Note: the PDK is modified. The flow below ran on IHP SG13G2 with a modified .lib file, in which the cells' delays, pin capacitances and power were randomly rescaled. The results are therefore not those of the original IHP SG13G2. The other PDK files (.lef, .gds, wire RC) are unchanged.

## config.mk

```make
export PLATFORM = ihp-sg13g2
export DESIGN_NAME = ireq_arbiter
export DESIGN_NICKNAME = d
export VERILOG_FILES = /design/src/rtl/srio_ireq_pkg.sv /design/src/rtl/rr_arb_pick.sv /design/src/rtl/ireq_arbiter.sv
export SDC_FILE = /design/constraint.sdc
export NUM_CORES = 1
export LEC_CHECK = 0
export ABC_AREA = 1
export BUFFER_PORTS_ARGS = -buffer_cell sg13g2_buf_1
export CAP_MARGIN = 20
export CELL_PAD_IN_SITES_DETAIL_PLACEMENT = 0
export CELL_PAD_IN_SITES_GLOBAL_PLACEMENT = 1
export CORE_ASPECT_RATIO = 0.5
export CORE_MARGIN = 24
export CORE_UTILIZATION = 23
export CTS_BUF_LIST = sg13g2_buf_8
export DETAILED_ROUTE_END_ITERATION = 16
export GPL_TIMING_DRIVEN = 0
export LIB_FILES = /design/modified/sg13g2_stdcell_typ_1p20V_25C.lib
export PLACE_DENSITY_LB_ADDON = 0.1
export SLEW_MARGIN = 20
export SYNTH_ARGS = -nofsm -noshare
export SYNTH_HDL_FRONTEND = slang
export SYNTH_SLANG_ARGS = --single-unit
export TNS_END_PERCENT = 30
```

## constraint.sdc

```tcl
create_clock -name log_clk -period 1.7 [get_ports log_clk]
set_clock_uncertainty 0.15 [all_clocks]
set_input_delay 0.34 -clock log_clk [delete_from_list [all_inputs] [get_ports log_clk]]
set_output_delay 0.34 -clock log_clk [all_outputs]
set_load 0.1 [all_outputs]
```

## src/rtl/srio_ireq_pkg.sv

```systemverilog
// Shared definitions for the SRIO initiator-request path: packet types,
// packet size limit and the arbiter state encoding.
package srio_ireq_pkg;

   // FTYPE codes carried by the local requesters
   localparam logic [3:0] FTYPE_DOORB = 4'hA;
   localparam logic [3:0] FTYPE_NWR   = 4'h5;
   localparam logic [3:0] FTYPE_TNWR  = 4'h4;

   // 1 header beat + 32 x 8-byte data beats = 256-byte payload ceiling
   localparam int MAX_BEATS_DEF = 33;

   // Beat counter width; must be able to represent MAX_BEATS
   localparam int BEAT_CNT_W = 6;

   typedef enum logic [1:0] {
      ST_IDLE  = 2'd0,
      ST_XFER  = 2'd1,
      ST_DRAIN = 2'd2
   } arb_state_e;

endpackage

```

## src/rtl/rr_arb_pick.sv

```systemverilog
// Combinational round-robin pick: the first asserted valid bit found when
// searching upward from last_i+1 (mod NUM_REQ). Shared by the ireq arbiter
// and any later iresp/tresp arbiters.
module rr_arb_pick #(
   parameter int NUM_REQ = 2,
   parameter int IDX_W   = 1
) (
   input  logic [NUM_REQ-1:0] valid_i,
   input  logic [IDX_W-1:0]   last_i,
   output logic [NUM_REQ-1:0] pick_oh_o,
   output logic [IDX_W-1:0]   pick_idx_o,
   output logic               any_o
);

   logic found_s;
   logic hit_s;

   // Walk the candidates in priority order; the first valid one wins
   always_comb begin
      pick_oh_o  = '0;
      pick_idx_o = '0;
      found_s    = 1'b0;
      hit_s      = 1'b0;
      for (int k = 1; k <= NUM_REQ; k++) begin
         for (int j = 0; j < NUM_REQ; j++) begin
            hit_s        = !found_s && valid_i[j] &&
                           (j == ((int'(last_i) + k) % NUM_REQ));
            pick_oh_o[j] = pick_oh_o[j] | hit_s;
            pick_idx_o   = hit_s ? IDX_W'(j) : pick_idx_o;
            found_s      = found_s | hit_s;
         end
      end
   end

   assign any_o = |valid_i;

endmodule

```

## src/rtl/ireq_arbiter.sv

```systemverilog
// Packet-granular round-robin arbiter for the SRIO ireq AXI-Stream channel.
// One requester owns the channel from its first beat to its tlast; packets
// longer than MAX_BEATS are cut with a forced tlast and the remainder of the
// source packet is drained and discarded.
module ireq_arbiter
   import srio_ireq_pkg::*;
#(
   parameter int NUM_REQ   = 2,
   parameter int MAX_BEATS = MAX_BEATS_DEF,
   parameter int CNT_W     = 16
) (
   input  logic                     log_clk,
   input  logic                     log_rst_n,
   input  logic                     link_initialized,
   input  logic [NUM_REQ-1:0]       req_tvalid_in,
   output logic [NUM_REQ-1:0]       req_tready_o,
   input  logic [NUM_REQ-1:0]       req_tlast_in,
   input  logic [64*NUM_REQ-1:0]    req_tdata_in,
   input  logic [8*NUM_REQ-1:0]     req_tkeep_in,
   input  logic [32*NUM_REQ-1:0]    req_tuser_in,
   output logic                     ireq_tvalid_o,
   input  logic                     ireq_tready_in,
   output logic                     ireq_tlast_o,
   output logic [63:0]              ireq_tdata_o,
   output logic [7:0]               ireq_tkeep_o,
   output logic [31:0]              ireq_tuser_o,
   output logic [NUM_REQ-1:0]       grant_o,
   output logic                     busy_o,
   output logic                     overrun_o,
   output logic [CNT_W*NUM_REQ-1:0] pkt_cnt_o
);

   localparam int IDX_W = (NUM_REQ > 1) ? $clog2(NUM_REQ) : 1;
   localparam logic [BEAT_CNT_W-1:0] LAST_BEAT = BEAT_CNT_W'(MAX_BEATS - 1);

   arb_state_e                      state_q, state_d;
   logic [NUM_REQ-1:0]              grant_q, grant_d;
   logic [IDX_W-1:0]                grant_idx_q, grant_idx_d;
   logic [IDX_W-1:0]                last_grant_q, last_grant_d;
   logic [BEAT_CNT_W-1:0]           beat_cnt_q, beat_cnt_d;
   logic                            overrun_q, overrun_d;
   logic [NUM_REQ-1:0][CNT_W-1:0]   pkt_cnt_q, pkt_cnt_d;

   logic [NUM_REQ-1:0] pick_oh_s;
   logic [IDX_W-1:0]   pick_idx_s;
   logic               pick_any_s;

   logic [NUM_REQ-1:0] xfer_mask_s;
   logic               sel_valid_s;
   logic               sel_last_s;
   logic [63:0]        sel_data_s;
   logic [7:0]         sel_keep_s;
   logic [31:0]        sel_user_s;
   logic               own_valid_s;
   logic               own_last_s;
   logic               at_limit_s;
   logic               xfer_hs_s;
   logic               drain_hs_s;

   rr_arb_pick #(
      .NUM_REQ (NUM_REQ),
      .IDX_W   (IDX_W)
   ) u_pick (
      .valid_i    (req_tvalid_in),
      .last_i     (last_grant_q),
      .pick_oh_o  (pick_oh_s),
      .pick_idx_o (pick_idx_s),
      .any_o      (pick_any_s)
   );

   // Zero-latency AND-OR mux of the owner's stream; all-zero unless in XFER
   always_comb begin
      xfer_mask_s = (state_q == ST_XFER) ? grant_q : '0;
      sel_data_s  = 64'h0;
      sel_keep_s  = 8'h00;
      sel_user_s  = 32'h0;
      for (int i = 0; i < NUM_REQ; i++) begin
         sel_data_s = sel_data_s | (req_tdata_in[i*64 +: 64] & {64{xfer_mask_s[i]}});
         sel_keep_s = sel_keep_s | (req_tkeep_in[i*8 +: 8]   & {8{xfer_mask_s[i]}});
         sel_user_s = sel_user_s | (req_tuser_in[i*32 +: 32] & {32{xfer_mask_s[i]}});
      end
      sel_valid_s = |(req_tvalid_in & xfer_mask_s);
      sel_last_s  = |(req_tlast_in & xfer_mask_s);
      own_valid_s = |(req_tvalid_in & grant_q);
      own_last_s  = |(req_tlast_in & grant_q);
      at_limit_s  = (beat_cnt_q == LAST_BEAT);
      xfer_hs_s   = sel_valid_s && ireq_tready_in;
      drain_hs_s  = (state_q == ST_DRAIN) && own_valid_s;
   end

   // Ready steering: owner follows downstream in XFER, swallows beats in DRAIN
   always_comb begin
      case (state_q)
         ST_XFER:  req_tready_o = grant_q & {NUM_REQ{ireq_tready_in}};
         ST_DRAIN: req_tready_o = grant_q;
         default:  req_tready_o = '0;
      endcase
   end

   assign ireq_tvalid_o = sel_valid_s;
   assign ireq_tlast_o  = sel_last_s || ((state_q == ST_XFER) && at_limit_s);
   assign ireq_tdata_o  = sel_data_s;
   assign ireq_tkeep_o  = sel_keep_s;
   assign ireq_tuser_o  = sel_user_s;
   assign grant_o       = grant_q;
   assign busy_o        = (state_q != ST_IDLE);
   assign overrun_o     = overrun_q;
   assign pkt_cnt_o     = pkt_cnt_q;

   // Next-state: grant in IDLE, track beats in XFER, discard tail in DRAIN
   always_comb begin
      state_d      = state_q;
      grant_d      = grant_q;
      grant_idx_d  = grant_idx_q;
      last_grant_d = last_grant_q;
      beat_cnt_d   = beat_cnt_q;
      overrun_d    = 1'b0;
      pkt_cnt_d    = pkt_cnt_q;
      case (state_q)
         ST_IDLE: begin
            if (link_initialized && pick_any_s) begin
               state_d     = ST_XFER;
               grant_d     = pick_oh_s;
               grant_idx_d = pick_idx_s;
               beat_cnt_d  = '0;
            end else begin
               state_d = ST_IDLE;
            end
         end
         ST_XFER: begin
            if (xfer_hs_s && sel_last_s) begin
               for (int i = 0; i < NUM_REQ; i++) begin
                  pkt_cnt_d[i] = pkt_cnt_q[i] + CNT_W'(grant_q[i]);
               end
               last_grant_d = grant_idx_q;
               grant_d      = '0;
               state_d      = ST_IDLE;
            end else if (xfer_hs_s && at_limit_s) begin
               overrun_d = 1'b1;
               state_d   = ST_DRAIN;
            end else if (xfer_hs_s) begin
               beat_cnt_d = beat_cnt_q + BEAT_CNT_W'(1);
            end else begin
               state_d = ST_XFER;
            end
         end
         ST_DRAIN: begin
            if (drain_hs_s && own_last_s) begin
               last_grant_d = grant_idx_q;
               grant_d      = '0;
               state_d      = ST_IDLE;
            end else begin
               state_d = ST_DRAIN;
            end
         end
         default: begin
            state_d = ST_IDLE;
            grant_d = '0;
         end
      endcase
   end

   // State and bookkeeping registers; requester 0 has priority after reset
   always_ff @(posedge log_clk or negedge log_rst_n) begin
      if (!log_rst_n) begin
         state_q      <= ST_IDLE;
         grant_q      <= '0;
         grant_idx_q  <= '0;
         last_grant_q <= IDX_W'(NUM_REQ - 1);
         beat_cnt_q   <= '0;
         overrun_q    <= 1'b0;
         pkt_cnt_q    <= '0;
      end else begin
         state_q      <= state_d;
         grant_q      <= grant_d;
         grant_idx_q  <= grant_idx_d;
         last_grant_q <= last_grant_d;
         beat_cnt_q   <= beat_cnt_d;
         overrun_q    <= overrun_d;
         pkt_cnt_q    <= pkt_cnt_d;
      end
   end

endmodule

```

## ihp-sg13g2_excerpts/config.mk

```make
# Some lines of ihp-sg13g2/config.mk
# A value set with ?= is a default, which the design's own settings replace.
export DONT_USE_CELLS += \
sg13g2_lgcp_1 \
sg13g2_sighold \
sg13g2_slgcp_1 \
sg13g2_dfrbp_2
export MIN_ROUTING_LAYER    ?= Metal2
export MAX_ROUTING_LAYER    ?= Metal5
```

## ihp-sg13g2_excerpts/tech.lef

```lef
# Some lines of ihp-sg13g2/lef/sg13g2_tech.lef
LAYER Metal2
  TYPE ROUTING ;
  DIRECTION VERTICAL ;
  PITCH 0.48 ;
  WIDTH 0.20 ;
END Metal2
LAYER Metal3
  TYPE ROUTING ;
  DIRECTION HORIZONTAL ;
  PITCH 0.42 ;
  WIDTH 0.20 ;
END Metal3
LAYER Metal4
  TYPE ROUTING ;
  DIRECTION VERTICAL ;
  PITCH 0.48 ;
  WIDTH 0.20 ;
END Metal4
LAYER Metal5
  TYPE ROUTING ;
  DIRECTION HORIZONTAL ;
  PITCH 0.42 ;
  WIDTH 0.20 ;
END Metal5
# Some lines of ihp-sg13g2/lef/sg13g2_stdcell.lef
SITE CoreSite
  CLASS CORE ;
  SIZE 0.48 BY 3.78 ;
END CoreSite
```

## ihp-sg13g2_excerpts/setRC.tcl

```tcl
# Some lines of ihp-sg13g2/setRC.tcl
# Resistance in kohm and capacitance in pF, per um of wire. Final timing uses extracted values instead.
set_layer_rc -layer Metal2 -resistance 2.53519E-03 -capacitance 1.69121E-04
set_layer_rc -layer Metal3 -resistance 1.54329E-03 -capacitance 1.82832E-04
set_layer_rc -layer Metal4 -resistance 6.31424E-04 -capacitance 1.66454E-04
set_layer_rc -layer Metal5 -resistance 6.84051E-04 -capacitance 8.57431E-05
set_wire_rc -signal -resistance 2.07259E-03 -capacitance 1.73072E-04
set_wire_rc -clock -resistance 2.48603E-03 -capacitance 1.44812E-04
```

## ihp-sg13g2_excerpts/modified/cells.lib

```liberty
/* modified .lib (not the original values) */
/* Excerpt of the modified library that the flow read. It holds, for a selection of cell families,
   the type with the most instances after synthesis of the first run. Some cells of the worst setup
   path after synthesis of the first run are included. Delay tables are given for some arcs of that
   path, cut to the rows and columns near its slews and loads. Where several tables fit an arc's
   edges, the slowest sets its delay; tables that set no delay on this path are left out. Further
   tables are examples, with their first few index points only. Everything else is left out. */
/* /design/modified/sg13g2_stdcell_typ_1p20V_25C.lib (modified) */
library (sg13g2_stdcell_typ_1p20V_25C) {
  delay_model : table_lookup;
  capacitive_load_unit (1,pf);
  leakage_power_unit : "1pW";
  time_unit : "1ns";
  voltage_unit : "1V";
  nom_voltage : 1.2;
  power_lut_template (POWER_7x7ds1) {
    variable_1 : input_transition_time;
    variable_2 : total_output_net_capacitance;
  }
  lu_table_template (TIMING_DELAY_7x7ds1) {
    variable_1 : input_net_transition;
    variable_2 : total_output_net_capacitance;
  }
  power_lut_template (passive_POWER_7x1ds1) {
    variable_1 : input_transition_time;
  }
  cell (sg13g2_a22oi_1) {
    area : 10.8486;
    cell_leakage_power : 72.2098;
    pin (Y) {
      direction : "output";
      function : "!((A1*A2)+(B1*B2))";
      max_capacitance : 0.3;
      timing () {
        related_pin : "A1";
        timing_sense : negative_unate;
        timing_type : combinational;
        cell_rise (TIMING_DELAY_7x7ds1) {
          index_1 ("0.0186, 0.0966, 0.174");
          index_2 ("0.001, 0.0234");
          values ( \
            "0.0529938, 0.181839", \
            "0.0803874, 0.214479", \
            "0.0966775, 0.241647" \
          );
        }
      }
      internal_power () {
        related_pin : "B2";
        rise_power (POWER_7x7ds1) {
          index_1 ("0.0186, 0.0966, 0.174");
          index_2 ("0.001, 0.0234");
          values ( \
            "0.00504238, 0.00551852", \
            "0.00452637, 0.00507791", \
            "0.00462849, 0.00504009" \
          );
        }
      }
    }
    pin (A1) {
      direction : "input";
      capacitance : 0.00291739;
      rise_capacitance : 0.00289574;
      fall_capacitance : 0.00293905;
    }
    pin (A2) {
      direction : "input";
      capacitance : 0.00290995;
      rise_capacitance : 0.00295824;
      fall_capacitance : 0.00286167;
    }
    pin (B1) {
      direction : "input";
      capacitance : 0.0028556;
      rise_capacitance : 0.00298455;
      fall_capacitance : 0.00272666;
    }
    pin (B2) {
      direction : "input";
      capacitance : 0.00283447;
      rise_capacitance : 0.00289406;
      fall_capacitance : 0.00277488;
    }
  }
  cell (sg13g2_and2_1) {
    area : 9.072;
    cell_leakage_power : 59.1723;
    pin (X) {
      direction : "output";
      function : "(A*B)";
      max_capacitance : 0.3;
      timing () {
        related_pin : "A";
        timing_sense : positive_unate;
        timing_type : combinational;
        cell_rise (TIMING_DELAY_7x7ds1) {
          index_1 ("0.0186, 0.0966");
          index_2 ("0.001, 0.0234, 0.039");
          values ( \
            "0.0716013, 0.145889, 0.193088", \
            "0.106366, 0.181705, 0.228822" \
          );
        }
      }
    }
    pin (A) {
      direction : "input";
      capacitance : 0.00183064;
      rise_capacitance : 0.00183195;
      fall_capacitance : 0.00182933;
    }
    pin (B) {
      direction : "input";
      capacitance : 0.00182601;
      rise_capacitance : 0.00186444;
      fall_capacitance : 0.00178757;
    }
  }
  cell (sg13g2_buf_1) {
    area : 7.2576;
    cell_leakage_power : 72.8092;
    pin (X) {
      direction : "output";
      function : "A";
      max_capacitance : 0.3;
      timing () {
        related_pin : "A";
        timing_sense : positive_unate;
        timing_type : combinational;
        cell_rise (TIMING_DELAY_7x7ds1) {
          index_1 ("0.0186, 0.0966");
          index_2 ("0.001, 0.0234, 0.039");
          values ( \
            "0.0472159, 0.109549, 0.150946", \
            "0.0788256, 0.141767, 0.183231" \
          );
        }
      }
    }
    pin (A) {
      direction : "input";
      capacitance : 0.00201442;
      rise_capacitance : 0.00204053;
      fall_capacitance : 0.0019883;
    }
  }
  cell (sg13g2_dfrbpq_1) {
    area : 48.9888;
    cell_leakage_power : 270.573;
    pin (Q) {
      direction : "output";
      function : "IQ";
      max_capacitance : 0.3;
      timing () {
        related_pin : "CLK";
        timing_sense : non_unate;
        timing_type : rising_edge;
        cell_rise (TIMING_DELAY_7x7ds1) {
          index_1 ("0.0186, 0.0966");
          index_2 ("0.108, 0.18, 0.3");
          values ( \
            "0.501912, 0.721007, 1.086", \
            "0.543694, 0.762928, 1.12863" \
          );
        }
      }
    }
    pin (CLK) {
      direction : "input";
      capacitance : 0.00243732;
      rise_capacitance : 0.00261303;
      fall_capacitance : 0.00223232;
      internal_power () {
        rise_power (passive_POWER_7x1ds1) {
          index_1 ("0.0186, 0.0966");
          values ( \
            "0.0175644, 0.0169502" \
          );
        }
      }
    }
    pin (D) {
      direction : "input";
      capacitance : 0.00124927;
      rise_capacitance : 0.00124039;
      fall_capacitance : 0.00125815;
    }
    pin (RESET_B) {
      direction : "input";
      capacitance : 0.00447626;
      rise_capacitance : 0.004485;
      fall_capacitance : 0.00446897;
    }
    ff (IQ,IQN) {
      clear : "RESET_B'";
      clocked_on : "CLK";
      next_state : "D";
    }
  }
  cell (sg13g2_inv_1) {
    area : 5.4432;
    cell_leakage_power : 26.4613;
    pin (Y) {
      direction : "output";
      function : "!(A)";
      max_capacitance : 0.3;
      timing () {
        related_pin : "A";
        timing_sense : negative_unate;
        timing_type : combinational;
        cell_rise (TIMING_DELAY_7x7ds1) {
          index_1 ("0.0186, 0.0966, 0.174");
          index_2 ("0.001, 0.0234");
          values ( \
            "0.0277623, 0.114611", \
            "0.0537751, 0.171962", \
            "0.0667701, 0.217391" \
          );
        }
      }
      internal_power () {
        related_pin : "A";
        rise_power (POWER_7x7ds1) {
          index_1 ("0.0186, 0.0966, 0.174");
          index_2 ("0.001, 0.0234");
          values ( \
            "0.00264196, 0.0033974", \
            "0.00264118, 0.00297688", \
            "0.00296044, 0.00287996" \
          );
        }
      }
    }
    pin (A) {
      direction : "input";
      capacitance : 0.00186384;
      rise_capacitance : 0.00189748;
      fall_capacitance : 0.00183021;
    }
  }
  cell (sg13g2_nand2_1) {
    area : 7.2576;
    cell_leakage_power : 66.6214;
    pin (Y) {
      direction : "output";
      function : "!(A*B)";
      max_capacitance : 0.3;
      timing () {
        related_pin : "A";
        timing_sense : negative_unate;
        timing_type : combinational;
        cell_fall (TIMING_DELAY_7x7ds1) {
          index_1 ("0.0186, 0.0966, 0.174, 0.3294, 0.6408, 1.263");
          index_2 ("0.001, 0.0234");
          values ( \
            "0.0452239, 0.186213", \
            "0.0793968, 0.248398", \
            "0.098659, 0.301797", \
            "0.125001, 0.385733", \
            "0.162357, 0.509587", \
            "0.214386, 0.68753" \
          );
        }
      }
    }
    pin (A) {
      direction : "input";
      capacitance : 0.00285707;
      rise_capacitance : 0.00289836;
      fall_capacitance : 0.00281578;
    }
    pin (B) {
      direction : "input";
      capacitance : 0.00294834;
      rise_capacitance : 0.00306507;
      fall_capacitance : 0.0028316;
    }
  }
  cell (sg13g2_nor2_1) {
    area : 7.2576;
    cell_leakage_power : 58.0465;
    pin (Y) {
      direction : "output";
      function : "!(A+B)";
      max_capacitance : 0.3;
      timing () {
        related_pin : "A";
        timing_sense : negative_unate;
        timing_type : combinational;
        cell_rise (TIMING_DELAY_7x7ds1) {
          index_1 ("0.0966, 0.174, 0.3294");
          index_2 ("0.001, 0.0234");
          values ( \
            "0.0688911, 0.214242", \
            "0.0823914, 0.242756", \
            "0.098915, 0.292912" \
          );
        }
      }
    }
    pin (A) {
      direction : "input";
      capacitance : 0.00252376;
      rise_capacitance : 0.00250011;
      fall_capacitance : 0.00254742;
    }
    pin (B) {
      direction : "input";
      capacitance : 0.00242282;
      rise_capacitance : 0.002484;
      fall_capacitance : 0.00236163;
    }
  }
  cell (sg13g2_nor4_2) {
    area : 21.7728;
    pin (Y) {
      direction : "output";
      function : "!(A+B+C+D)";
      max_capacitance : 0.6;
      timing () {
        related_pin : "D";
        timing_sense : negative_unate;
        timing_type : combinational;
        cell_rise (TIMING_DELAY_7x7ds1) {
          index_1 ("0.0186, 0.0966, 0.174, 0.3294");
          index_2 ("0.001, 0.0468");
          values ( \
            "0.0653792, 0.35691", \
            "0.0908641, 0.383808", \
            "0.109631, 0.412478", \
            "0.135879, 0.47291" \
          );
        }
      }
    }
    pin (A) {
      direction : "input";
      capacitance : 0.00477987;
      rise_capacitance : 0.00472465;
      fall_capacitance : 0.00483508;
    }
    pin (B) {
      direction : "input";
      capacitance : 0.00474524;
      rise_capacitance : 0.00473084;
      fall_capacitance : 0.00475963;
    }
    pin (C) {
      direction : "input";
      capacitance : 0.00470781;
      rise_capacitance : 0.00473112;
      fall_capacitance : 0.0046845;
    }
    pin (D) {
      direction : "input";
      capacitance : 0.0045932;
      rise_capacitance : 0.0047465;
      fall_capacitance : 0.00443989;
    }
  }
  cell (sg13g2_o21ai_1) {
    area : 9.072;
    cell_leakage_power : 103.845;
    pin (Y) {
      direction : "output";
      function : "!((A1+A2)*B1)";
      max_capacitance : 0.3;
      timing () {
        related_pin : "A1";
        timing_sense : negative_unate;
        timing_type : combinational;
        cell_rise (TIMING_DELAY_7x7ds1) {
          index_1 ("0.0186, 0.0966");
          index_2 ("0.001, 0.0234, 0.039");
          values ( \
            "0.090236, 0.301896, 0.446828", \
            "0.12872, 0.345643, 0.490957" \
          );
        }
      }
    }
    pin (A1) {
      direction : "input";
      capacitance : 0.00262981;
      rise_capacitance : 0.00270206;
      fall_capacitance : 0.00255756;
    }
    pin (A2) {
      direction : "input";
      capacitance : 0.00260567;
      rise_capacitance : 0.00275148;
      fall_capacitance : 0.00245985;
    }
    pin (B1) {
      direction : "input";
      capacitance : 0.00250351;
      rise_capacitance : 0.0025737;
      fall_capacitance : 0.00243332;
    }
  }
  cell (sg13g2_xnor2_1) {
    area : 14.5152;
    cell_leakage_power : 124.651;
    pin (Y) {
      direction : "output";
      function : "!(A^B)";
      max_capacitance : 0.3;
      timing () {
        related_pin : "B";
        timing_sense : positive_unate;
        timing_type : combinational;
        when : "A";
        cell_rise (TIMING_DELAY_7x7ds1) {
          index_1 ("0.0966, 0.174");
          index_2 ("0.001, 0.0234");
          values ( \
            "0.125414, 0.210828", \
            "0.152099, 0.23863" \
          );
        }
      }
    }
    pin (A) {
      direction : "input";
      capacitance : 0.00399147;
      rise_capacitance : 0.00401504;
      fall_capacitance : 0.00396791;
    }
    pin (B) {
      direction : "input";
      capacitance : 0.0036127;
      rise_capacitance : 0.00362782;
      fall_capacitance : 0.00359758;
    }
  }
}
```

The following results are with the modified .lib, not the original.
After elaboration in Yosys (flattened, before gate mapping)
Index checks and enable logic that the tools add are counted. W data, S select, Z words.

Register bits after elaboration: 45. Input port bits: 216. Output and inout port bits: 144. Word-level logic and storage cells: 105.

Add/sub/neg operators: 5. Eq/ne operators: 12. Multiplexer cells: 26. Bitwise gates (word level): 20. Reduce and logical (&&, ||, !) cells: 34.

Operator list (number): $and A64 B64 Y64 (2); $and A32 B32 Y32 (2); $logic_not A32 Y1 (2); $or A64 B64 Y64 (1); $add A16 B1 Y16 (2); $or A32 B32 Y32 (1); $mux W6 (4); $and A8 B8 Y8 (2); $mux W2 (8); $logic_and A1 B1 Y1 (14); $pmux W2 S3 (2); $pmux W6 S2 (1); $and A2 B2 Y2 (5); $reduce_or A2 Y1 (5); $mux W1 (9); $ne A2 B2 Y1 const B (4); $or A8 B8 Y8 (1); $add A6 B1 Y6 const B (1); $eq A6 B6 Y1 const B (1); $reduce_and A3 Y1 (2); $reduce_bool A2 Y1 (3); $reduce_and A5 Y1 (1); $eq A2 B2 Y1 const A (2); $ne A2 B1 Y1 const B (2); other kinds (12) (20).

Longest topological paths before layout
Gate-level depths: netlist of the first run.

Word-level depth: 18. Depth in mapped cells: 13. Mapped depth without buffers: 13.

By module
From an unflattened synthesis of the first run, not the netlist that was laid out.

Cell total of the unflattened synthesis: 486. Area, all modules: 5927.2 um2.

By module, submodules not included: ireq_arbiter (instances 1, cells an instance 478, area an instance 5847.4 um2, seq. area each 2204.5 um2); rr_arb_pick (instances 1, cells an instance 8, area an instance 79.8 um2, seq. area each 0.0 um2).

Least setup slack after synthesis of the first run
No wires, ideal clock.

Path kind: flip-flop to flip-flop. Start point: register grant_q[1], in the netlist grant_o[1]. End point: register pkt_cnt_q (netlist bit pkt_cnt_o[30]). Setup time: 0.146 ns. Arrival: 1.878 ns. Data required time: 1.404 ns. Setup slack: -0.473 ns. Cell stages (with the launch flop): 12. Buffers on the path: 0. Period minus slack after synthesis: 2.173 ns. Cells stage by stage: dfrbpq_1 -> nand2_1 -> nor2_1 -> nand2_1 -> nor2b_1 -> nand2_1 -> nor3_1 -> nand2_1 -> nor4_2 -> nand2_1 -> nor3_1 -> xnor2_1.

Longest elaborated chain between the ends: 6. Elaborated cells between the ends (all ways): 9. Those cells by class: 1 x add/sub; 1 x mux; 2 x bitwise; 5 x reduce/logical.

RTL lines: from (decl) (RTL line ireq_arbiter.sv:37) `logic [NUM_REQ-1:0] grant_q, grant_d;`; from (signal assigned) (RTL line ireq_arbiter.sv:175) `grant_q <= grant_d;`; branches (longest 6 deep; another with $add A16 B1 Y16); to (signal assigned) (RTL line ireq_arbiter.sv:180) `pkt_cnt_q <= pkt_cnt_d;`; to (decl) (RTL line ireq_arbiter.sv:42) `logic [NUM_REQ-1:0][CNT_W-1:0] pkt_cnt_q, pkt_cnt_d;`.

Several ways; the timed one is not identified. A chain may end at the register's enable or synchronous reset.

Worst setup path in the final report of the first run
Start point: register state_q[1]. End point: register pkt_cnt_q (netlist bit pkt_cnt_o[13]).

Longest elaborated chain between the ends: 7. Elaborated cells between the ends (all ways): 9. Those cells by class: 1 x eq/ne; 1 x mux; 2 x bitwise; 5 x reduce/logical.

RTL lines: from (decl) (RTL line ireq_arbiter.sv:36) `arb_state_e state_q, state_d;`; from (signal assigned) (RTL line ireq_arbiter.sv:174) `state_q <= state_d;`; $eq A2 B1 Y1 (*) (RTL line ireq_arbiter.sv:73, ireq_arbiter.sv:119); $mux W2 (RTL line ireq_arbiter.sv:73) `xfer_mask_s = (state_q == ST_XFER) ? grant_q : '0;`; $and A2 B2 Y2 (RTL line ireq_arbiter.sv:82) `sel_valid_s = |(req_tvalid_in & xfer_mask_s);`; $reduce_or A2 Y1 (RTL line ireq_arbiter.sv:82); $logic_and A1 B1 Y1 (RTL line ireq_arbiter.sv:87) `xfer_hs_s = sel_valid_s && ireq_tready_in;`; $logic_and A1 B1 Y1 (RTL line ireq_arbiter.sv:131) `if (xfer_hs_s && sel_last_s) begin`; $reduce_and A2 Y1 (no source line) (*).

Mark *: on every way between the ends. The rest lies on a longest branch, timed or not.

The excerpt's cells in the synthesized netlist of the first run
Instances and area: inv_1 (number 161, area of all instances 876.4 um2); a22oi_1 (number 109, area of all instances 1182.5 um2); dfrbpq_1 (number 45, area of all instances 2204.5 um2); nor2_1 (number 44, area of all instances 319.3 um2); buf_1 (number 25, area of all instances 181.4 um2); nand2_1 (number 22, area of all instances 159.7 um2); xnor2_1 (number 18, area of all instances 261.3 um2); o21ai_1 (number 5, area of all instances 45.4 um2); nor4_2 (number 3, area of all instances 65.3 um2); and2_1 (number 2, area of all instances 18.1 um2); other types (12) (number 51, area of all instances 540.7 um2); all cells (number 485, area of all instances 5854.6 um2).

Cell delays on the worst setup path before layout of the first run
No wires, ideal clock.

Path kind: flip-flop to flip-flop. Clock arrival at the launching flip-flop: 0.0000 ns.

Arcs: dfrbpq_1 (arc CLK to Q, edges rise to rise, slew at the input 0.0000 ns, fanout 5, output load 0.1126 pF, arc delay 0.5058 ns, arrival at the output 0.5058 ns); nand2_1 (arc A to Y, edges rise to fall, slew at the input 0.5066 ns, fanout 1, output load 0.0026 pF, arc delay 0.1677 ns, arrival at the output 0.6735 ns); nor2_1 (arc A to Y, edges fall to rise, slew at the input 0.1412 ns, fanout 2, output load 0.0060 pF, arc delay 0.1108 ns, arrival at the output 0.7842 ns); nand2_1 (arc A to Y, edges rise to fall, slew at the input 0.0912 ns, fanout 2, output load 0.0049 pF, arc delay 0.1062 ns, arrival at the output 0.8904 ns); nor2b_1 (arc A to Y, edges fall to rise, slew at the input 0.1435 ns, fanout 2, output load 0.0088 pF, arc delay 0.1267 ns, arrival at the output 1.0171 ns); nand2_1 (arc A to Y, edges rise to fall, slew at the input 0.1146 ns, fanout 2, output load 0.0047 pF, arc delay 0.1131 ns, arrival at the output 1.1303 ns); nor3_1 (arc C to Y, edges fall to rise, slew at the input 0.1430 ns, fanout 1, output load 0.0029 pF, arc delay 0.1133 ns, arrival at the output 1.2436 ns); nand2_1 (arc A to Y, edges rise to fall, slew at the input 0.1002 ns, fanout 1, output load 0.0044 pF, arc delay 0.1065 ns, arrival at the output 1.3500 ns); nor4_2 (arc D to Y, edges fall to rise, slew at the input 0.1416 ns, fanout 2, output load 0.0058 pF, arc delay 0.1330 ns, arrival at the output 1.4831 ns); nand2_1 (arc A to Y, edges rise to fall, slew at the input 0.1306 ns, fanout 3, output load 0.0070 pF, arc delay 0.1375 ns, arrival at the output 1.6206 ns); nor3_1 (arc C to Y, edges fall to rise, slew at the input 0.1623 ns, fanout 1, output load 0.0036 pF, arc delay 0.1254 ns, arrival at the output 1.7460 ns); xnor2_1 (arc B to Y, edges rise to rise, slew at the input 0.1121 ns, fanout 1, output load 0.0012 pF, arc delay 0.1317 ns, arrival at the output 1.8776 ns).

Arrival: 1.8776 ns. Data required time: 1.4043 ns. Setup slack: -0.4733 ns.

The following results are with the modified .lib, not the original.
==> results.md, run 1 <==
- Syn Area/Cell: between 10 and 15 um2
- Final GP Congestion: 0.683
- Final setup fails: 112
- VDD IR max: 28.8 mV
- CP arrival: 1.72 ns
- Failing checks: negative setup slack
- Area Overhead vs Synth: 131%
- Cells after Synth: approximately 490
- Drt drc: 0
- Worst Tran Pin Value: approximately 0.44 ns
- Tapcells: 0
- Synth cell count leaders: 161 x inv_1, 109 x a22oi_1, 45 x dfrbpq_1
- Number of DRC markers in iteration 0: 212
- Clk sinks: 45
- Congestion Overflow GR: 0
- Yosys cell types: 22
- Num CTS Buffers: 9
- H-tree depth: 3
- Hold-fix buffers at CTS: 0
- IO Pins: between 300 and 400
- Clock Pin Slew Worst Setup and Hold Paths: 0.03 ns
- Final max-slew violation count: 0
- R2r setup slk: -0.15 ns
- First-pass GRT wire length: 44700 um
- Required time of the critical path: between 1.5 and 2 ns
- Fillers: around 1400
- Routed WL per cell: 34.5 um
- Dominant cell by count in the synthesized netlist: inv_1
- Hold WS: 0.136 ns
- Crit Path Class: flop to flop
- Fmax achieved: 542 MHz
- Yosys warning count: 1
- Max_cap viols: 0
- Slew margin rel.: 0.826
- Latest clock arrival within the worst-skew pair: 0.16 ns
- Placeable Area: 24700 um2
- DR pass1 iterations: 4
- Status: finished with violations
- Largest net degree at the start of global routing: 9
- Area leader, netlist: dfrbpq_1
- Initial cell density of the core: 0.237
- Multi-input gate area: roughly 2700 um2
- Via density: approximately 5.3
- Share of layout cells above drive strength 1: 0.372
- Leak: ~500 nW
- CTS tree: built
- HPWL Detailed: 27800 um
- Fin crit share: 1.09
- Crit end category: flop
- Initial antenna violation count: 0
- Die H: 161 um
- NumNets Final: 1177
- WL final: 33300 um
- Yosys reg bits: 45
- Synth Flop Type: dfrbpq_1
- Setup TNS: -7.99 ns
- Post-Layout Cell Count: roughly 970
- Port bufs: 359
- FF+latch area: between 2000 and 2500 um2
- DP Cell Count: about 900
- DIE WIDTH: 274 um
- Layout Utilization: 0.547
- Die area: roughly 44000 um2
- Synth Net Count: 701
- GRT Overall Usage: 0.0939
- Rows: 29
- Top-area cell type share of the netlist area: 0.377
- Mapped Area: 5860 um2
- Crit path max fanout: 3
- Type of origin of the critical path: flop
- CTS Root Cell: buf_8
- Detail Route Antenna Nets: 0
- Pwr Density: 1100 nW/um2
- RSZ-0062 raised after global routing: yes
- Pins over their fanout limit: 0
- Vias in the first global route: roughly 5000
- Post-synthesis sequential area ratio: 0.377
- Ranking of synthesized cells by area: dfrbpq_1 38%, a22oi_1 20%, inv_1 15%
- Min cycle time layout: ~1.8 ns
- Total vias in the final route: ~5100
- Ant diodes: 0
- Final setup margin: -0.145 ns
- Worst min-delay path class: flop to flop
- Largest buffer count on any clock path: 2
- Hold Fails Final Rpt: 0
==> power by group <==
group / internal (W) / total [W] / switching [W]
Combinational: 0.00632 / 0.0114 / 0.00512
Sequential: 0.00248 / 0.00254 / 0.0000583
Clock: 0.000675 / 0.000936 / 0.000261
==> sequential cells by signal, summed over array words and instances, names as in the netlist <==
name / count
overrun_o: 1
grant_o: 2
beat_cnt_q: 6
grant_idx_q: 1
last_grant_q: 1
pkt_cnt_o: 32
state_q: 2
==> cell type report <==
cell class,count,area share
timing repair buffer,468,0.476
multi-input combinational,250,0.203
sequential,45,0.165
inverter,165,0.0919
buffer,22,0.0460
clock buffer,9,0.0157
clock inverter,7,0.00282
==> through the flow <==
stage / total power (W) / worst slack (ns) / instance area (um2)
global route: 0.0153 / -0.293 / 13500
finish: 0.0149 / -0.145 / 13500
detailed placement: 0.00855 / -0.621 / 8950
global placement: 0.00841 / -0.429 / 8730
CTS: 0.0133 / -0.213 / 12100
floorplan: 0.00713 / -0.224 / 6130
==> path summary, 6_finish.rpt <==
check                             from            end  depth (start not counted)
min                        grant_idx_q   last_grant_q                          1
min in group asynchronous    log_rst_n     state_q[0]                          2
max                         state_q[1]  pkt_cnt_o[13]                         13
max reg2reg                 state_q[1]  pkt_cnt_o[13]                         13
min reg2reg                grant_idx_q   last_grant_q                          1
max in group asynchronous    log_rst_n  pkt_cnt_o[25]                          3
==> metal layers <==
metal / routed length [um] / track usage / vias up
Metal1: - / - / 2549
Metal2: 18400 / 0.234 / 2408
Metal3: 13600 / 0.142 / 108
Metal4: 671 / 0.00275 / 18
Metal5: 677 / 0.00693 / -
==> critical path: stages, from the launching register on <==
cell      delay (ns)
dfrbpq_2        0.20
inv_4           0.04
nand2_2         0.10
buf_8           0.09
nor3_2          0.09
buf_2           0.11
nand2_2         0.09
nor4_2          0.14
nand2_2         0.10
buf_1           0.08
nor3_2          0.10
nand2_2         0.11
nor3_2          0.15
xor2_1          0.15
==> layout by cell type (no fill, tap or decap) <==
| cell type | instances |
|---|---|
| o21ai_1 | 5 |
| dfrbpq_2 | 12 |
| nor2b_2 | 1 |
| inv_4 | 36 |
| a22oi_1 | 109 |
| nand4_1 | 1 |
| buf_16 | 41 |
| nor4_2 | 4 |
| nand2_1 | 7 |
| nor2_1 | 29 |
| nor3_2 | 11 |
| nor2_2 | 16 |
| nand2_2 | 20 |
| xnor2_1 | 18 |
| buf_2 | 10 |
| inv_2 | 75 |
| inv_8 | 1 |
| xor2_1 | 7 |
| nor2b_1 | 3 |
| nor3_1 | 3 |
| and2_2 | 2 |
| dfrbpq_1 | 33 |
| inv_1 | 60 |
| buf_1 | 318 |
| buf_4 | 5 |
| a21oi_1 | 13 |
| buf_8 | 125 |
| nand3_1 | 1 |
==> timing repair <==
action                     4_1_cts  5_1_grt
pin swaps                       15       41
gates resized for setup        457      161
setup endpoints to repair      135      137
setup buffers                   35       50
==> cell families (layout without fill, tap and decap cells) <==
| group | count (synthesis) | after routing | synth area share |
|---|---|---|---|
| AO/OA/AOI/OAI | 127 | 127 | 0.230 |
| buffers and inverters | 190 | 671 | 0.186 |
| flip-flops | 45 | 45 | 0.377 |
| AND/OR/NAND/NOR | 98 | 98 | 0.145 |
| XOR/XNOR | 25 | 25 | 0.0620 |
No activity file was read; power rests on OpenSTA's default activity.
==> inputs of run 2 (changes only) <==
Settings changed: ABC_AREA 1 to 0, CORE_ASPECT_RATIO 0.5 to unset, CORE_UTILIZATION 23 to 25.
The following results are with the modified .lib, not the original.
==> results.md, run 2 <==
- CP arrival: approximately 1.3 ns
- Top-area cell type share of the netlist area: 0.351
- Port bufs: roughly 360
- Switch share: 0.362
- Cell Int Power: 0.0103 W
- Combinational power share: 0.777
- VDD IR max: ~18 mV
- Ranking of synthesized cells by area: dfrbpq_1 35%, a22oi_1 19%, inv_1 10%
- Worst Tran Pin Value: 0.436 ns
- Hold path depth: 1
- Cells after Synth: around 480
- HP Start: pkt_cnt_o[31]
- Latest clock arrival within the worst-skew pair: 0.16 ns
- Rows: 41
- Clk sinks: 45
- Pwr Density: 1170 nW/um2
- Total vias in the final route: 5273
- Max_cap viols: 0
- Placeable Area: 24500 um2
- Worst r2r dst: beat_cnt_q[2]
- Post-synthesis sequential area ratio: 0.351
- Ant diodes: 0
- IO Pins: 360
- Metal4 routed WL: 1530 um
- Synth Flop Type: dfrbpq_1
- CTS tree: built
- Max reg flops: 32
- Slew margin rel.: 0.826
- Worst r2r path cells: 8
- Fin crit share: 1.03
- Syn Area/Cell: 13.1 um2
- Status: finished with violations
- Required time of the critical path: 1.21 ns
- DP Cell Count: between 800 and 900
- Min cycle time layout: 1.74 ns
- Crit-path slowest cell: dfrbpq_2
- Tapcells: 0
- Most frequent cells in the layout: 289 x buf_1, 110 x a22oi_1, 98 x buf_8, 62 x inv_2, 61 x buf_16
- Mapped Area: 6280 um2
- Congestion Overflow GR: 0
- HPWL Detailed: 28000 um
- Place WS: -0.700 ns
- GRT Overall Usage: 0.103
- DIE WIDTH: 207 um
- Reg-to-reg startpoint: state_q[1]
- Largest buffer count on any clock path: 2
- Pins over their fanout limit: 0
- Final setup margin: -0.0430 ns
- Initial cell density of the core: 0.256
- Die area: between 40000 and 50000 um2
- Final max-slew violation count: 0
- Hold Path End: pkt_cnt_o[31]
- Via density: 5.74
- Worst-path cell chain: nand2b_2 -> nor2_2 -> buf_8 -> buf_16 -> buf_16 -> buf_16 -> a22oi_1 -> inv_2 -> buf_8
- Yosys warning count: 1
- Sequential Power Share: 0.165
- Largest net degree at the start of global routing: 9
- Hold WS: 0.155 ns
- Crit path max fanout: 8
- Synth cell count leaders: 121 x inv_1, 110 x a22oi_1, 45 x dfrbpq_1
- Post-Layout Cell Count: 918
- Fmax achieved: 574 MHz
- Most common cell after layout, fill and taps aside: buf_1
- Num CTS Buffers: 9
- Hold Fails Final Rpt: 0
- CTS Root Cell: buf_8
- Share of layout cells above drive strength 1: 0.341
- NumNets Final: 1129
- RSZ-0062 raised after global routing: yes
- Yosys cell types: 31
- CP most frequent cell: buf_16
- Initial antenna violation count: 0
- Cell area after placement: 9380 um2
- H-tree depth: 3
- Drt drc: 0
- Synth Net Count: 694
- DR pass1 iterations: 4
- Failing checks: negative setup slack
- Worst min-delay path class: flop to flop
- Crit Path Class: flop to output pin
- Area leader, netlist: dfrbpq_1
- Crit end category: output pin
- Metal3 WL: 14600 um
- Vias in the first global route: 5385
- Area Overhead vs Synth: 119%
- Design area: 13800 um2
- Detail Route Antenna Nets: 0
- R2r setup slk: around 0.03 ns
- Dominant cell by count in the synthesized netlist: inv_1
- Leak: 502 nW
- Type of origin of the critical path: flop
- Final setup fails: 30
- Sw Pwr: between 0.005 and 0.006 W
- WL final: 34300 um
- Yosys reg bits: 45
- Number of DRC markers in iteration 0: 345
- Final GP Congestion: 0.686
- Metal2 wire length: approximately 18000 um
- Max incr delay on CP: 0.20 ns
- Routed WL per cell: 37.4 um
- Die H: 207 um
- First-pass GRT wire length: 46600 um
- Clock share of power: 0.058
- Clock Pin Slew Worst Setup and Hold Paths: 0.03 ns
run 2: how the worst max path moves through the flow:
stage,start,end,slack (ns),cells past startpoint
floorplan,grant_o[0],ireq_tuser_o[22],-0.23,8
global route,state_q[1],ireq_tuser_o[29],-0.13,9
finish,state_q[1],ireq_tuser_o[29],-0.04,9
global placement,state_q[1],ireq_tdata_o[52],-0.44,9
detailed placement,grant_o[1],ireq_tdata_o[48],-0.70,12
CTS,state_q[0],ireq_tdata_o[48],-0.12,11
run 2: layout make-up:
type	instances	area [um2]
inverters	121	1010
repair buffers	428	6510
flip-flops and latches	45	2210
clock buffers	9	212
plain buffers	42	753
multi-input cells	266	3030
fillers	1320	10800
clock inverters	7	38.1
run 2: worst max-delay path: cells and delay by family, from the launching register on:
family	cells	cell delay, ns
compound gates	1	0.07
buf+inv	6	0.48
flops	1	0.20
simple gates	2	0.33
run 2: power by group through the flow:
stage                     Combinational (W)  Sequential (W)  Clock, W
after floorplan                     0.00502         0.00289         0
after global placement              0.00657         0.00268         0
after detailed placement            0.00672         0.00268         0
after CTS                            0.0117         0.00266  0.000958
after global routing                 0.0128         0.00268   0.00100
final                                0.0125         0.00266  0.000941
run 2: what timing repair did:
item	CTS	global route
endpoints found under the setup margin	141	130
gates resized for setup	491	83
pin swaps	55	103
hold buffers	0	0
setup buffers	14	22
run 2: cell families (layout without fill, tap and decap cells):
family	count (synthesis)	in the layout	share of synthesized area
flip-flops	45	45	0.351
AND/OR/NAND/NOR	102	102	0.167
multiplexers	1	1	0.00289
AO/OA/AOI/OAI	131	131	0.228
XOR/XNOR	32	32	0.0740
buffers and inverters	167	607	0.177
run 2: per-stage QoR:
| step | setup TNS, ns | util | total power, W |
|---|---|---|---|
| global placement | -44.36 | 0.371 | 0.00925 |
| finish | -0.480 | 0.560 | 0.0161 |
| detailed placement | -57.90 | 0.382 | 0.00940 |
| CTS | -7.96 | 0.534 | 0.0153 |
| floorplan | -13.27 | - | 0.00790 |
| global route | -8.22 | 0.560 | 0.0165 |
run 2: per-layer routing:
metal	vias to the layer above	share of wire	global-route usage
Metal5	-	0	0
Metal1	2557	-	-
Metal2	2536	0.53	0.261
Metal3	180	0.42	0.158
Metal4	0	0.045	0.00531
==> inputs of run 3 (changes only) <==
Settings changed: CELL_PAD_IN_SITES_DETAIL_PLACEMENT 0 to unset, CELL_PAD_IN_SITES_GLOBAL_PLACEMENT 1 to unset, CORE_UTILIZATION 25 to 37, PLACE_DENSITY set to 0.8, PLACE_DENSITY_LB_ADDON 0.1 to unset.
The following results are with the modified .lib, not the original.
==> results.md, run 3 (synthesis gave the netlist of run 2 again) <==
- Status: finished with violations
- Failing checks: negative setup slack
- HPWL Detailed: 25700 um
- Number of DRC markers in iteration 0: approximately 630
- Place WS: -0.789 ns
- Leak: 231 nW
- Most frequent cells in the layout: 293 x buf_1, 110 x a22oi_1, 107 x buf_8, 60 x buf_16, 57 x inv_2
- Tapcells: 0
- Cell Int Power: 0.0104 W
- Crit path to: ireq_tkeep_o[3]
- Cell area after placement: 9380 um2
- WL final: 40300 um
- Worst Tran Pin Value: 0.458 ns
- Pins over their fanout limit: 0
- CTS Root Cell: buf_8
- Placeable Area: 16200 um2
- Worst-path cell chain: nand2b_2 -> nor2_2 -> buf_8 -> buf_16 -> buf_16 -> buf_16 -> buf_16 -> a22oi_1 -> inv_4 -> buf_16
- Rows: 33
- Most common cell after layout, fill and taps aside: buf_1
- FF+latch area: 2210 um2
- RSZ-0062 raised after global routing: yes
- Congestion Overflow GR: 0
- DIE WIDTH: around 180 um
- Final GP Congestion: 0.720
- Crit Path Class: flop to output pin
- Design area: 13800 um2
- IO Pins: 360
- Metal2 wire length: 17600 um
- Fillers: 478
- Routed WL per cell: 44.0 um
- Hold path depth: 1
- Max reg flops: 32
- Slew margin rel.: 0.817
- Critical Path Stages: 10
- Fin crit share: 1.07
- Worst r2r path cells: 8
- Initial cell density of the core: 0.387
- CTS tree: built
- Crit-path slowest cell: dfrbpq_2
- Crit path max-delay family: buffers and inverters
- Clock share of power: 0.056
- Worst Path Buf+Inv: 7
- Area Overhead vs Synth: 120%
- CP most frequent cell: buf_16
- CP Launch Point: state_q[1]
- Min cycle time layout: 1.82 ns
- Detail Route Antenna Nets: 0
- Total vias in the final route: 6032
- Die H: roughly 180 um
- Initial antenna violation count: 0
- Sw Pwr: 0.00617 W
- First-pass GRT wire length: 50800 um
- Multi-input gate area: ~3000 um2
- Reg-to-reg startpoint: grant_o[0]
- Final max-slew violation count: 0
- Port bufs: roughly 360
- GRT Overall Usage: 0.154
- Final setup fails: 82
- Clk sinks: 45
- Share of layout cells above drive strength 1: 0.331
- Latest clock arrival within the worst-skew pair: about 0.16 ns
- VDD IR max: 23.2 mV
- Pwr Density: 1200 nW/um2
- Hold Fails Final Rpt: 0
- Setup TNS: -4.00 ns
- Crit path max fanout: 8
- Sequential Power Share: 0.161
- Num CTS Buffers: 9
- Via density: 6.59
- Type of origin of the critical path: flop
- Max_cap viols: 0
- CP arrival: approximately 1.3 ns
- NumNets Final: 1126
- DR pass1 iterations: 5
- H-tree depth: 3
- Vias in the first global route: ~5600
- Final setup margin: -0.120 ns
- Largest net degree at the start of global routing: 9
- Ant diodes: 0
- Metal3 WL: 17400 um
- Layout Utilization: 0.852
- Switch share: 0.373
- Drt drc: 0
- R2r setup slk: -0.03 ns
- Max incr delay on CP: 0.21 ns
- Metal4 routed WL: between 5000 and 6000 um
- Fmax achieved: 550 MHz
- Die area: 31800 um2
- Clock Pin Slew Worst Setup and Hold Paths: approximately 0.03 ns
- Worst min-delay path class: flop to flop
- Largest buffer count on any clock path: 2
- Crit end category: output pin
- Worst r2r dst: pkt_cnt_o[2]
- Final Power: 0.0166 W
- Combinational power share: 0.783
- Required time of the critical path: 1.21 ns
run 3: changes by cell type in the layout (fill, tap and decap cells not counted), sizes merged:
cell,before,now
buf,479,476
run 3: power by group through the flow:
stage | sequential (W) | clock [W] | combinational, W
after detailed placement | 0.00267 | 0 | 0.00670
after global routing | 0.00268 | 0.000973 | 0.0132
final | 0.00267 | 0.000926 | 0.0130
after floorplan | 0.00289 | 0 | 0.00502
after global placement | 0.00267 | 0 | 0.00650
after CTS | 0.00266 | 0.000933 | 0.0119
run 3: worst min path at each step:
stage,startpoint,slack [ns],endpoint
floorplan,grant_idx_q,0.15,grant_idx_q
CTS,pkt_cnt_o[31],0.16,pkt_cnt_o[31]
detailed placement,pkt_cnt_o[31],0.15,pkt_cnt_o[31]
global route,pkt_cnt_o[31],0.17,pkt_cnt_o[31]
finish,pkt_cnt_o[31],0.15,pkt_cnt_o[31]
global placement,pkt_cnt_o[31],0.14,pkt_cnt_o[31]
run 3: routing by layer:
| metal | share of wire | GRT usage | vias up |
|---|---|---|---|
| Metal5 | 0.0070 | 0.00145 | - |
| Metal4 | 0.12 | 0.0228 | 29 |
| Metal3 | 0.43 | 0.243 | 588 |
| Metal2 | 0.44 | 0.365 | 2862 |
| Metal1 | - | - | 2553 |
run 3: layout make-up:
type | count | area share
Multi-Input combinational cell | 266 | 0.220
Inverter | 121 | 0.0724
Sequential cell | 45 | 0.160
Clock inverter | 7 | 0.00276
Clock buffer | 9 | 0.0154
Timing Repair Buffer | 425 | 0.471
Buffer | 42 | 0.0580
run 3: timing repair:
item                                    in CTS  in global routing
resized for setup                          522                 53
hold buffers                                 0                  0
pin swaps                                   61                 52
setup buffers                               19                 18
endpoints found under the setup margin     139                131
run 3: stage by stage:
step,std cells,hold slack (ns)
finish,915,0.155
global route,915,0.174
CTS,904,0.161
detailed placement,872,0.150
global placement,835,0.145
floorplan,478,0.155
